<file path="config.mk">
export PLATFORM = ihp-sg13g2
export DESIGN_NAME = sigmoid_err_stats
export DESIGN_NICKNAME = d
export VERILOG_FILES = /design/src/rtl/sigmoid_pkg.sv /design/src/rtl/sigmoid_abs_diff.sv /design/src/rtl/sigmoid_err_stats.sv
export SDC_FILE = /design/constraint.sdc
export NUM_CORES = 1
export LEC_CHECK = 0
export ABC_CLOCK_PERIOD_IN_PS = 2100
export BUFFER_PORTS_ARGS = -buffer_cell sg13g2_buf_2
export CORE_AREA = 18 18 169 172
export CTS_BUF_LIST = sg13g2_buf_8
export DETAILED_ROUTE_END_ITERATION = 7
export DIE_AREA = 0 0 187 190
export PLACE_DENSITY = 0.91
export SLEW_MARGIN = 25
export SYNTH_ARGS = -nofsm -noshare
export SYNTH_HDL_FRONTEND = slang
export SYNTH_SLANG_ARGS = --single-unit
export TNS_END_PERCENT = 20
</file>
<file path="constraint.sdc">
create_clock -name clk -period 2.1 [get_ports clk]
set_input_delay 0.315 -clock clk [delete_from_list [all_inputs] [get_ports clk]]
set_output_delay 0.315 -clock clk [all_outputs]
set_load 0.01 [all_outputs]
</file>
<file path="src/rtl/sigmoid_pkg.sv">
// Shared sizing defaults, sample type and FSM encoding for the sigmoid error-statistics stage.
package sigmoid_pkg;

   localparam int W_DEF      = 13;
   localparam int LOG2_N_DEF = 12;

   // U1.12 fixed point, LSB = 2^-12
   typedef logic [W_DEF-1:0] fx_u1_12_t;

   typedef enum logic [1:0] {
      ST_IDLE  = 2'd0,
      ST_ACCUM = 2'd1,
      ST_FINAL = 2'd2,
      ST_DONE  = 2'd3
   } err_state_e;

endpackage

</file>
<file path="src/rtl/sigmoid_abs_diff.sv">
// Stage 1 of the error pipeline: registered |a - b| for W-bit unsigned operands.
module sigmoid_abs_diff
   import sigmoid_pkg::*;
#(
   parameter int W = W_DEF
) (
   input  logic         clk,
   input  logic         reset_n,
   input  logic         en_i,
   input  logic [W-1:0] a_i,
   input  logic [W-1:0] b_i,
   output logic [W-1:0] e_o
);

   logic [W:0]   diff;
   logic [W-1:0] e_d, e_q;

   // W+1-bit two's-complement difference; magnitude always fits in W bits
   assign diff = {1'b0, a_i} - {1'b0, b_i};
   assign e_d  = diff[W] ? W'(-diff) : diff[W-1:0];

   always_ff @(posedge clk or negedge reset_n) begin
      if (!reset_n)  e_q <= '0;
      else if (en_i) e_q <= e_d;
   end

   assign e_o = e_q;

endmodule

</file>
<file path="src/rtl/sigmoid_err_stats.sv">
// Batch error statistics (sum/mean/max, optional MSE/variance) for sigmoid_taylor results.
// Define SIGMOID_ERR_SQ_EN to build the squared-error accumulator, mse and var_err.
module sigmoid_err_stats
   import sigmoid_pkg::*;
#(
   parameter int W      = W_DEF,
   parameter int LOG2_N = LOG2_N_DEF
) (
   input  logic                clk,
   input  logic                reset_n,
   input  logic                start,
   input  logic                in_valid,
   output logic                in_ready,
   input  logic [W-1:0]        f_x,
   input  logic [W-1:0]        golden,
   output logic                busy,
   output logic                done,
   output logic [W+LOG2_N-1:0] sum_err,
   output logic [W-1:0]        mean_err,
   output logic [W-1:0]        max_err,
   output logic [LOG2_N-1:0]   max_idx,
   output logic [2*W-1:0]      mse,
   output logic [2*W-1:0]      var_err
);

   localparam int SW = W + LOG2_N;

   err_state_e        state_q, state_d;
   logic [LOG2_N-1:0] cnt_q, s1_idx_q, idx_q;
   logic              s1_vld_q;
   logic [W-1:0]      e1;
   logic [SW-1:0]     sum_q;
   logic [W-1:0]      max_q, mean_q;
   logic              accept, last, clr, fin_ld;

   assign accept = in_valid && (state_q == ST_ACCUM);
   assign last   = accept && (cnt_q == '1);
   assign clr    = start && ((state_q == ST_IDLE) || (state_q == ST_DONE));

   sigmoid_abs_diff #(.W(W)) u_abs (
      .clk    (clk),
      .reset_n(reset_n),
      .en_i   (accept),
      .a_i    (f_x),
      .b_i    (golden),
      .e_o    (e1)
   );

   // Stage 1 bookkeeping: sample index and valid travel alongside |e|
   always_ff @(posedge clk or negedge reset_n) begin
      if (!reset_n) begin
         cnt_q    <= '0;
         s1_idx_q <= '0;
         s1_vld_q <= 1'b0;
      end else if (clr) begin
         cnt_q    <= '0;
         s1_vld_q <= 1'b0;
      end else begin
         s1_vld_q <= accept;
         if (accept) begin
            cnt_q    <= cnt_q + 1'b1;
            s1_idx_q <= cnt_q;
         end
      end
   end

   // Stage 2: sum and strict-greater max (ties keep the earlier index)
   always_ff @(posedge clk or negedge reset_n) begin
      if (!reset_n) begin
         sum_q <= '0;
         max_q <= '0;
         idx_q <= '0;
      end else if (clr) begin
         sum_q <= '0;
         max_q <= '0;
         idx_q <= '0;
      end else if (s1_vld_q) begin
         sum_q <= sum_q + SW'(e1);
         if (e1 > max_q) begin
            max_q <= e1;
            idx_q <= s1_idx_q;
         end
      end
   end

   always_ff @(posedge clk or negedge reset_n) begin
      if (!reset_n)    mean_q <= '0;
      else if (clr)    mean_q <= '0;
      else if (fin_ld) mean_q <= sum_q[SW-1 -: W];
   end

`ifdef SIGMOID_ERR_SQ_EN
   localparam int QW = 2*W + LOG2_N;

   logic [QW-1:0]  sq_q;
   logic [2*W-1:0] e_sq, mse_q, var_q, mean_sq;
   logic           fin_ph_q;

   assign e_sq    = (2*W)'(e1) * (2*W)'(e1);
   assign mean_sq = (2*W)'(mean_q) * (2*W)'(mean_q);

   always_ff @(posedge clk or negedge reset_n) begin
      if (!reset_n) begin
         sq_q     <= '0;
         mse_q    <= '0;
         var_q    <= '0;
         fin_ph_q <= 1'b0;
      end else if (clr) begin
         sq_q     <= '0;
         mse_q    <= '0;
         var_q    <= '0;
         fin_ph_q <= 1'b0;
      end else begin
         if (s1_vld_q) sq_q <= sq_q + QW'(e_sq);
         if (fin_ld) begin
            mse_q    <= sq_q[QW-1 -: 2*W];
            fin_ph_q <= 1'b1;
         end
         // Second FINAL cycle: mean_q and mse_q are settled, floor effects can make the difference negative
         if (state_q == ST_FINAL && fin_ph_q)
            var_q <= (mse_q >= mean_sq) ? (mse_q - mean_sq) : '0;
      end
   end

   assign mse     = mse_q;
   assign var_err = var_q;
`else
   assign mse     = '0;
   assign var_err = '0;
`endif

   always_ff @(posedge clk or negedge reset_n) begin
      if (!reset_n) state_q <= ST_IDLE;
      else          state_q <= state_d;
   end

   always_comb begin
      state_d = state_q;
      fin_ld  = 1'b0;
      case (state_q)
         ST_IDLE:  if (start) state_d = ST_ACCUM;
         ST_ACCUM: if (last)  state_d = ST_FINAL;
         ST_FINAL: begin
            // Wait for the last sample to leave stage 1 before sampling the accumulators
            if (!s1_vld_q) begin
`ifdef SIGMOID_ERR_SQ_EN
               if (fin_ph_q) state_d = ST_DONE;
               else          fin_ld  = 1'b1;
`else
               fin_ld  = 1'b1;
               state_d = ST_DONE;
`endif
            end
         end
         ST_DONE:  if (start) state_d = ST_ACCUM;
         default:  state_d = ST_IDLE;
      endcase
   end

   assign in_ready = (state_q == ST_ACCUM);
   assign busy     = (state_q == ST_ACCUM) || (state_q == ST_FINAL);
   assign done     = (state_q == ST_DONE);
   assign sum_err  = sum_q;
   assign mean_err = mean_q;
   assign max_err  = max_q;
   assign max_idx  = idx_q;

endmodule

</file>
# Yosys cells after proc, flatten, opt, wreduce, memory -nomap -nowiden
# Index checks and enable logic that the tools add are counted.
# word_totals
in_bits	30
reg_bits	103
out_inout_bits	118
# op_classes
n_bitwise	1
n_addsub	4
n_reduce_logical	14
n_eq_ne	7
n_mux	20
order_cmp	1
# op_table
operator	count
$mux W13	6
$mux W12	5
$mux W25	2
$add A25 B13 Y25	1
$sub A13 B13 Y14	1
$gt A13 B13 Y1	1
$neg A13 Y13	1
$add A12 B1 Y12 const B	1
$eq A12 B12 Y1 const B	1
$reduce_bool A2 Y1	4
$mux W2	3
$pmux W2 S3	1
$eq A2 B2 Y1 const B	2
$ne A2 B1 Y1 const B	2
$reduce_and A2 Y1	2
$logic_and A1 B1 Y1	3
$mux W1	3
$reduce_and A3 Y1	1
$eq A2 B1 Y1 const B	1
$logic_not A2 Y1	1
$logic_or A1 B1 Y1	2
$ne A2 B2 Y1 const B	1
$reduce_or A2 Y1	1
$not A1 Y1	1

# Logic depth before layout (Yosys ltp)
# Gate-level depths: netlist of the first run.
# depth
ltp_word	5
mapped_depth	15
mapped_depth_nobuf	12

# Modules after synthesis
# From an unflattened synthesis of the first run, not the netlist that was laid out.
# unflattened
hier_cells	866
hier_area_um2	12374.1
# modules_own_cells
mod	area_each_um2	seq_area_each_um2	instances	cells_per_inst
sigmoid_err_stats	9585.4	4409.0	1	637
sigmoid_abs_diff	2788.7	636.9	1	229

# Worst setup path before layout of the first run
# No wires, ideal clock.
# synth_timing
kind	input to register
startpoint	input port f_x[0]
endpoint	register u_abs.e_q[1], in the netlist u_abs.e_o[1]
required_ns	1.972
setup_time_ns	0.128
arrival_time_ns	1.752
setup_slack_ns	0.221
cell_stages	12
n_path_buf	1
path_cell_list	nand2b_2 a221oi_1 or3_2 a21oi_1 nor4_2 o21ai_1 nand4_1 and3_1 buf_4 mux2_2 xor2_1 o21ai_1
# synth_via
elab_chain_len	3
# synth_lines
element	line	rtl
start, declared	sigmoid_err_stats.sv:14	input logic [W-1:0] f_x,
$sub A13 B13 Y14 *	sigmoid_abs_diff.sv:19	assign diff = {1'b0, a_i} - {1'b0, b_i};
$neg A13 Y13	sigmoid_abs_diff.sv:20	assign e_d = diff[W] ? W'(-diff) : diff[W-1:0];
$mux W13 *	sigmoid_abs_diff.sv:20	
end signal, assigned	sigmoid_abs_diff.sv:23	if (!reset_n) e_q <= '0;
end signal, assigned	sigmoid_abs_diff.sv:24	else if (en_i) e_q <= e_d;
end, declared	sigmoid_abs_diff.sv:16	logic [W-1:0] e_d, e_q;
# Mark *: on every way between the ends. The rest lies on a longest branch, timed or not.
# A chain may end at the register's enable or synchronous reset.

# Worst setup path after layout of the first run
# layout_timing
startpoint	register u_abs.e_q[0], in the netlist u_abs.e_o[0]
endpoint	register sum_q[24], in the netlist sum_err[24]
# layout_via
elab_chain_len	3
# layout_lines
element	line	rtl
$add A25 B13 Y25	sigmoid_err_stats.sv:78	sum_q <= sum_q + SW'(e1);
$mux W25	sigmoid_err_stats.sv:77	end else if (s1_vld_q) begin
$mux W25	sigmoid_err_stats.sv:73	end else if (clr) begin
end signal, assigned	sigmoid_err_stats.sv:78	
end, declared	sigmoid_err_stats.sv:32	logic [SW-1:0] sum_q;
# Every way passes these cells. The select of a mux whose other input is x is not followed.

==> reports/metrics.yaml, run 1 <==
multi_input_area_mm2: 0.00599
seqCellArea_mm2: 0.00505
setup_viol: 0
crit_type: "reg2reg"
hold_path.class: "reg2reg"
grt_usage: 0.0870
chipHeight_um: 190
failed_checks: "fanout limit"
worst_setup_path_end_kind: "flop"
gr-usage-metal4: 0.00271
coreArea_mm2: 0.0228
path_clk_slew_ps: 30
dp_cells: 969
drv_cap: 0
dieArea_mm2: 0.0355
grt-busiest-layer: "Metal2"
drv_slew: 0
drtPass1Iterations: 4
required_ps: 2220
gp_congestion: 0.555
hp-start: "s1_idx_q[3]"
totalWireLength_mm: 23.1
overflow: 0
antenna_found_initial: 0
syn2layout_area_growth_pct: 11.4
layout_commonest_cell: "dfrbpq_1"
finalCritPeriodShare: 0.930
cts.path.max_buffers: 2
r2r_start: "u_abs.e_o[0]"
antenna_cells: 0
fin_cells: 997
relSlewSlack: 0.857
num_vias: 5829
rsz0062_at_grt: "no"
cp.buffers_inverters: 1
fmax_mhz: 512
period_minus_slack_ps: 1950
yosysWarnings: 1
drive_above_1_share: 0.140
metal3_usage: 0.138
metal2_usage: 0.214
ios: 148
clock_sinks: 103
outcome: "complete, but fails checks"
chipWidth_um: 187
ys_ff_latch: 103
cts-root-buf: "buf_8"
layout.nets: 1020
ant_nets: 0
leakage_nw: 651
ir_drop_mv: 13.9
clock_skew_ps: 5.24
path_common_cell: "o21ai_1"
layout_common_cells: "dfrbpq_1, buf_2, o21ai_1"
finalPower_w: 0.00718
insertion_delay_ps: 230
crit_slowest_cell: "dfrbpq_2"
cpPeakStageDelay_ps: 210
final_hold_viol_count: 0
drc: 0
synth_cell_types: 41
fanout_violations: 1
h-tree-depth: 4
tightest_slew_ps: 358
critPathLaunchType: "flop"
syn-cell-area_mm2: 0.0122
cts_made_buffers: 17
portBuffers: 95
grt_max_degree: 17
drtIter0Drc: 482
vias_per_cell: 5.85
cp_max_fo: 6
cts_tree: "done"
grt_pass1_vias: 5757
cpLargestDelayFamily: "compound AO/OA/AOI/OAI gates"
crit_chain: "a21o_2 -> a221oi_1 -> nor3_1 -> o21ai_1 -> o21ai_1 -> nand3_1 -> a21oi_1 -> o21ai_1 -> a21o_2 -> buf_8 -> nor3_2 -> mux2_1"
start_util: 0.536
num-fill-cells: 1202
dp_hpwl_mm: 18.9
rows: 40
p_per_area_mw_per_mm2: 528
seq_area_frac_synth: 0.413
wl_per_cell_um: 23.2
grt_pass1_wl_mm: 36.4
avgSynthCellArea_um2: 14.4
synth_cells: 850
worstSetupStartpoint: "u_abs.e_o[0]"
critPathArrivalTime_ps: 2070
taps: 0
## synthesized netlist by cell type
library cell,count,area share
buf_16,1,0.0037
a21oi_2,4,0.0047
nor2b_2,2,0.0021
nor4_2,1,0.0018
nand4_1,13,0.012
nand2_2,1,0.00089
nand2b_2,1,0.0012
and2_1,19,0.014
inv_2,2,0.0012
o21ai_1,88,0.065
buf_4,9,0.011
a21o_1,10,0.010
tielo,1,0.00059
or3_1,8,0.0083
nor2b_1,15,0.011
mux2_2,2,0.0033
nor3_2,2,0.0027
buf_1,85,0.050
nand3_1,45,0.033
or3_2,1,0.0012
nor3_1,22,0.016
inv_4,1,0.00089
a21o_2,1,0.0012
nor4_1,2,0.0018
nor2_1,68,0.040
buf_8,4,0.0077
xnor2_1,35,0.042
nand2b_1,19,0.014
dfrbpq_1,103,0.41
a221oi_1,8,0.0095
buf_2,10,0.0074
xor2_1,32,0.038
or2_1,8,0.0059
nand3b_1,6,0.0062
mux2_1,17,0.025
and3_1,5,0.0052
nand2_1,83,0.049
inv_1,34,0.015
or4_1,2,0.0024
a22oi_1,7,0.0062
a21oi_1,73,0.054
## per-stage QoR
stage               TNS (ps)  cell area, um^2  setup WS (ps)  hold WS, ps  utilization
global route               0            13600           1.46          317        0.597
finish                     0            13600            148          293        0.597
global placement           0            13100           35.5          277        0.576
CTS                        0            13600           47.8          297        0.596
floorplan                  0            12600            221          264            -
detailed placement     -2.55            13100          -2.55          288        0.576
## area by class of cell
type                    instances  area share
clock buffers                  17      0.0295
clock inverters                 9     0.00360
inverters                      37      0.0155
multi-input cells             600       0.440
flip-flops and latches        103       0.371
tie cells                      52      0.0277
repair buffers                179       0.113
## registers in the layout, summed over array words and instances, names as in the netlist
name       flops
sum_err       25
u_abs.e_o     13
state_q        2
s1_vld_q       1
max_idx       12
mean_err      13
cnt_q         12
max_err       13
s1_idx_q      12
## metal layers
layer / wire [um] / up-vias
Metal5: 0 / -
Metal4: 902 / 0
Metal3: 10400 / 136
Metal2: 11800 / 2566
Metal1: - / 3127
## worst register-to-register path, stage delays in order, from the launching register on
cell,delay [ps]
dfrbpq_2,210
a21o_2,120
a221oi_1,110
nor3_1,120
o21ai_1,150
o21ai_1,150
nand3_1,150
a21oi_1,120
o21ai_1,140
a21o_2,190
buf_8,90
nor3_2,100
mux2_1,180
## final timing paths
| kind | endpoint | slack, ps | cells past startpoint |
|---|---|---|---|
| worst max-delay path | sum_err[24] | 150 | 12 |
| worst min-delay path | s1_idx_q[3] | 290 | 2 |
| worst max register to register | sum_err[24] | 150 | 12 |
| worst min register to register | s1_idx_q[3] | 290 | 2 |
| max in group asynchronous | s1_idx_q[4] | 1210 | 3 |
| min in group asynchronous | s1_idx_q[9] | 350 | 1 |
## power breakdown
part / switching, W / internal [W]
Clock: 0.000464 / 0.000603
Sequential: 0.000405 / 0.00349
Combinational: 0.00117 / 0.00105
Total: 0.00204 / 0.00514
## kinds of logic after synthesis
logic type,share of synthesized area
xor+xnor,0.0796
compound gates,0.152
buf+inv,0.0972
mux,0.0285
other cells,0.000594
simple gates,0.230
flops,0.413
## timing repair
item                       4_1_cts  5_1_grt
hold buffers                     0        0
gates resized for setup          0        4
setup buffers                    0        2
setup endpoints to repair        0       30
(Power assumes the default switching activity.)
==> inputs of run 2 (changes only) <==
Settings changed: ABC_AREA set to 1, CORE_AREA 18 18 169 172 to 18 18 159 162, DIE_AREA 0 0 187 190 to 0 0 177 180, PLACE_DENSITY 0.91 to 0.93.
==> run 2 against run 1 <==
Against the previous run:
- the run still ends with fanout limit unresolved
- final cell count is 5.1% lower
- clock power hardly changed
- routed wire length is 7.7% lower
- first-iteration DRC count is 29% lower
- critical path type unchanged
- largest cell class is now registers
==> reports/metrics.yaml, run 2 <==
ant_nets: 0
num-fill-cells: 1019
tightest_slew_ps: 283
layout_commonest_cell: "nand2_1"
setup_viol: 0
start_util: 0.541
portBuffers: 95
syn2layout_area_growth_pct: 16.2
outcome: "complete, but fails checks"
finalPower_w: 0.00664
rows: 37
coreArea_mm2: 0.0197
antenna_cells: 0
fanout_violations: 1
chipHeight_um: 180
totalWireLength_mm: 21.3
syn-cell-area_mm2: 0.0106
crit_chain: "xor2_1 -> nand2_2 -> o21ai_1 -> nand2b_2 -> nand2b_2 -> nand2_2 -> inv_2 -> nand2_2 -> nand2b_2 -> nand3_1 -> nand2_2 -> nand2_2 -> nand2_2 -> nand2_2 -> nand2_2 -> nand3_1 -> nor3_2 -> buf_8 -> nand2_2 -> nor2_2 -> nand2_2 -> nand2_2 -> nor2_2"
required_ps: 2220
grt_pass1_vias: 5208
largest_reg_flops: 25
grt_pass1_wl_mm: 33.3
cts-root-buf: "buf_8"
cp.buffers_inverters: 2
synth.top_cell.area_share: 0.474
chipWidth_um: 177
cts_tree: "done"
ys_ff_latch: 103
ios: 148
drc: 0
cpLargestDelayFamily: "simple AND/OR/NAND/NOR gates"
insertion_delay_ps: 230
overflow: 0
failed_checks: "fanout limit"
gp_congestion: 0.555
critPathLaunchType: "flop"
synthTopCellsByArea: "dfrbpq_1, nand2_1, o21ai_1, nor2_1, inv_1"
dieArea_mm2: 0.0319
cts_hold_buffers: 0
cts_made_buffers: 17
p_per_area_mw_per_mm2: 537
worst_setup_path_end_kind: "flop"
drv_cap: 0
cts.path.max_buffers: 2
leakage_nw: 524
place_area_mm2: 0.0118
synth_cell_types: 32
avgSynthCellArea_um2: 13.6
drive_above_1_share: 0.183
seq_area_frac_synth: 0.474
yosysWarnings: 1
yosys.area.top_type: "dfrbpq_1"
ys.flop_type: "dfrbpq_1"
antenna_found_initial: 0
taps: 0
fmax_mhz: 504
dp_hpwl_mm: 17.2
clock_skew_ps: 6.31
yosysMostFrequentCell: "nand2_1"
cp_max_fo: 5
relSlewSlack: 0.887
critPathArrivalTime_ps: 2100
period_minus_slack_ps: 1980
hold_ws_ps: 289
fin_util: 0.629
h-tree-depth: 4
layout.nets: 969
drv_slew: 0
final_hold_viol_count: 0
path_clk_slew_ps: 30
path_common_cell: "nand2_2"
layout_common_cells: "nand2_1, inv_1, buf_2"
clock_sinks: 103
grt_max_degree: 17
wl_per_cell_um: 22.5
num_vias: 5254
fin_tns_setup_ps: 0
hold_path.class: "reg2reg"
cpPeakStageDelay_ps: 200
synth_cells: 782
finalCritPeriodShare: 0.945
ir_drop_mv: 8.16
post-route-cell-area_mm2: 0.0124
crit_type: "reg2reg"
rsz0062_at_grt: "yes"
vias_per_cell: 5.55
crit_slowest_cell: "dfrbpq_2"
drtPass1Iterations: 4
drtIter0Drc: 341
grt_usage: 0.0896
synth_common_cells: "nand2_1, dfrbpq_1, inv_1"
==> run 2: cell types whose count changed after synthesis, moves of 9 or more <==
cell | previous run | this run
inv_1 | 34 | 101
buf_2 | 10 | 1
xor2_1 | 32 | 15
nand2_2 | 1 | 16
nand3_1 | 45 | 25
o21ai_1 | 88 | 79
nand2_1 | 83 | 146
mux2_1 | 17 | 0
buf_1 | 85 | 66
nand4_1 | 13 | 3
a21oi_1 | 73 | 30
nor2_1 | 68 | 82
xnor2_1 | 35 | 21
and2_1 | 19 | 5
==> run 2: repair_timing <==
item                                    in CTS  in global routing
setup buffers                                0                  9
endpoints found under the setup margin       0                 34
resized for setup                            0                 19
==> run 2: cells by family after synthesis <==
| logic type | Yosys count | share of synthesized area |
|---|---|---|
| flip-flops | 103 | 0.474 |
| other | 1 | 0.000682 |
| XOR/XNOR | 36 | 0.0491 |
| AO/OA/AOI/OAI | 124 | 0.109 |
| buffers and inverters | 175 | 0.104 |
| AND/OR/NAND/NOR | 343 | 0.263 |
==> run 2: layout make-up <==
class	count	area, um^2	area share
clock buffer	17	401	0.0324
clock inverter	9	49.0	0.00396
inverter	106	599	0.0484
multi-input combinational	503	4530	0.366
sequential	103	5050	0.408
tie	52	377	0.0305
timing repair buffer	156	1370	0.110
==> run 2: layer usage <==
layer / track usage / wire [um] / vias up
Metal5: 0 / 0 / -
Metal3: 0.138 / 9250 / 158
Metal2: 0.227 / 11100 / 2331
Metal1: - / - / 2765
Metal4: 0.00221 / 990 / 0
==> run 2: worst paths after layout <==
path / from / to / slack [ps] / cells after the start
min: mean_err[6] / mean_err[6] / 290 / 2
max in group asynchronous: reset_n / cnt_q[3] / 1250 / 3
max: u_abs.e_o[1] / sum_err[24] / 120 / 23
min in group asynchronous: reset_n / u_abs.e_o[1] / 490 / 2
min reg2reg: mean_err[6] / mean_err[6] / 290 / 2
max reg2reg: u_abs.e_o[1] / sum_err[24] / 120 / 23
==> run 2: through the flow <==
stage	std cells	worst slack (ps)
CTS	937	36.9
floorplan	833	214
detailed placement	911	-83.6
global placement	911	10.5
finish	946	116
global route	946	-63.8
==> run 2: worst register-to-register path: cells and delay by family, from the launching register on <==
| family | cells | stage delay [ps] |
|---|---|---|
| AND/OR/NAND/NOR | 19 | 1260 |
| flip-flops | 1 | 200 |
| buffers and inverters | 2 | 160 |
| XOR/XNOR | 1 | 140 |
| AO/OA/AOI/OAI | 1 | 140 |
==> run 2: where the power goes <==
part	switching, W	internal (W)
logic	0.00134	0.000807
clock network	0.000467	0.000603
registers	0.000235	0.00319
==> inputs of run 3 (changes only) <==
Settings changed: PLACE_DENSITY 0.93 to 0.95, SYNTH_HIERARCHICAL set to 1.
==> run 3 against run 2 <==
Against the previous run:
- the flow still finishes with violations (fanout limit)
- combinational power is 7% higher
- maximum frequency is 5.2% higher
- routed wire length is 0.75% lower
- final cell count is 2.7% higher
- die area stayed put
- setup slack better by 98 ps
- critical path depth is 4 lower
- design area is 1.4% higher
- via count is 4.8% higher
- synthesized area is 4.0% higher
- core utilization is 0.88 points higher
- critical endpoint is now sum_err[21]
==> reports/metrics.yaml, run 3 <==
outcome: "complete, but fails checks"
failed_checks: "fanout limit"
dieArea_mm2: 0.0319
gp_congestion: 0.544
finalCritPeriodShare: 0.898
ir_drop_mv: 10.1
largest_reg_flops: 25
fmax_mhz: 530
rows: 37
path_clk_slew_ps: 30
critPathArrivalTime_ps: 2000
grt_pass1_wl_mm: 33.7
layout.nets: 995
synthTopCellsByArea: "dfrbpq_1, nand2_1, nor2_1, nand3_1, a21oi_1"
chipHeight_um: 180
post-route-cell-area_mm2: 0.0125
avgSynthCellArea_um2: 13.4
yosysMostFrequentCell: "nand2_1"
tightest_slew_ps: 388
grt_usage: 0.0892
finalWorstSetupSlack_ps: 214
synth_cell_types: 33
setup_viol: 0
synth_common_cells: "nand2_1, dfrbpq_1, inv_1"
worst_setup_path_end_kind: "flop"
drc: 0
rsz0062_at_grt: "no"
ys_ff_latch: 103
cp_max_fo: 6
h-tree-depth: 4
drv_slew: 0
final_hold_viol_count: 0
layout_common_cells: "nand2_1, inv_1, dfrbpq_1"
cts_made_buffers: 17
cts_tree: "done"
syn2layout_area_growth_pct: 13.3
yosys.area.top_type: "dfrbpq_1"
dp_hpwl_mm: 17.2
ios: 148
layout_commonest_cell: "nand2_1"
clock_sinks: 103
cts-root-buf: "buf_8"
post-place-ws_ps: 64.8
period_minus_slack_ps: 1890
syn-cell-area_mm2: 0.0111
critPathLaunchType: "flop"
drv_cap: 0
cts_hold_buffers: 0
portBuffers: 95
hold_path.class: "reg2reg"
overflow: 0
antenna_cells: 0
crit_type: "reg2reg"
drive_above_1_share: 0.156
cts_setup_buffers: 0
yosysWarnings: 4
coreArea_mm2: 0.0197
antenna_found_initial: 0
place_area_mm2: 0.0121
ant_nets: 0
chipWidth_um: 177
leakage_nw: 506
seq_area_frac_synth: 0.456
grt_max_degree: 17
relSlewSlack: 0.845
start_util: 0.563
fin_cells: 972
grt_pass1_vias: 5405
dp_cells: 946
synth_cells: 827
cts.path.max_buffers: 2
insertion_delay_ps: 230
finalPower_w: 0.00703
taps: 0
fanout_violations: 1
drtPass1Iterations: 5
num_vias: 5508
p_per_area_mw_per_mm2: 561
vias_per_cell: 5.67
wl_per_cell_um: 21.8
fin_tns_setup_ps: 0
clock_skew_ps: 3.97
ys.flop_type: "dfrbpq_1"
drtIter0Drc: 327
cts_resized: 0
required_ps: 2210
synth.top_cell.area_share: 0.456
totalWireLength_mm: 21.2
-- run 3: cell count changes in the layout (fill, tap and decap cells not counted), sizes merged, moves of 4 or more --
cell / before / now
mux2: 0 / 4
o21ai: 79 / 51
a21oi: 31 / 62
buf: 173 / 164
nor2b: 10 / 17
xnor2: 21 / 13
nand3b: 1 / 5
nor3: 24 / 20
inv: 115 / 109
nand3: 25 / 63
nand2b: 22 / 12
-- run 3: critical path, cell delays in order (launching register included) --
cell and delay [ps]:
dfrbpq_1 240, nand2_1 100, inv_1 60, a21oi_2 50
nand2_2 50, nand3_1 110, nand2_2 50, nand3_1 140
nand2_2 60, nand3_1 100, nand2_2 60, nand2_2 50
nand2_2 40, nand2_2 70, nand2_2 50, nand3_1 140
nor2_2 160, nand3_1 130, nand2_1 60, nor2b_1 40
-- run 3: cell type report --
| class | count | area, um^2 |
|---|---|---|
| multi-input combinational | 544 | 4850 |
| sequential | 103 | 5050 |
| tie | 52 | 377 |
| fill | 1034 | 7130 |
| clock buffer | 17 | 401 |
| clock inverter | 9 | 49.0 |
| timing repair buffer | 147 | 1260 |
| inverter | 100 | 566 |
-- run 3: path summary, 6_finish.rpt --
path	slack (ps)	cells after the start	end	startpoint
max	210	19	sum_err[21]	u_abs/e_o[1]
min	290	2	mean_err[6]	mean_err[6]
max reg2reg	210	19	sum_err[21]	u_abs/e_o[1]
min reg2reg	290	2	mean_err[6]	mean_err[6]
max in group asynchronous	1160	4	cnt_q[6]	reset_n
min in group asynchronous	340	1	max_err[12]	reset_n
-- run 3: metal layers --
metal	wire length (um)	GRT usage	vias to the layer above
Metal1	-	-	2912
Metal2	10900	0.225	2442
Metal3	9390	0.138	154
Metal4	836	0.00235	0
Metal5	0	0	-
-- run 3: power by group --
| part | internal [W] | switching [W] | total [W] |
|---|---|---|---|
| sequential | 0.00336 | 0.000294 | 0.00365 |
| combinational | 0.000857 | 0.00145 | 0.00230 |
| clock | 0.000603 | 0.000476 | 0.00108 |
-- run 3: logic make-up (layout without fill, tap and decap cells) --
kind of cell              count (synthesis)  after routing  share of synthesized area
buffers and inverters                   179            273                      0.105
AOI/OAI and AO/OA                       128            128                      0.109
DFF                                     103            103                      0.456
muxes                                     4              4                    0.00656
and+or+nand+nor                         385            385                      0.287
other                                     1             52                   0.000656
xor gates and xnor gates                 27             27                     0.0354
-- run 3: through the flow --
stage	util	hold slack [ps]
after global placement	0.615	276
after detailed placement	0.615	282
after floorplan	-	262
after CTS	0.638	292
final	0.638	289
after global routing	0.638	309
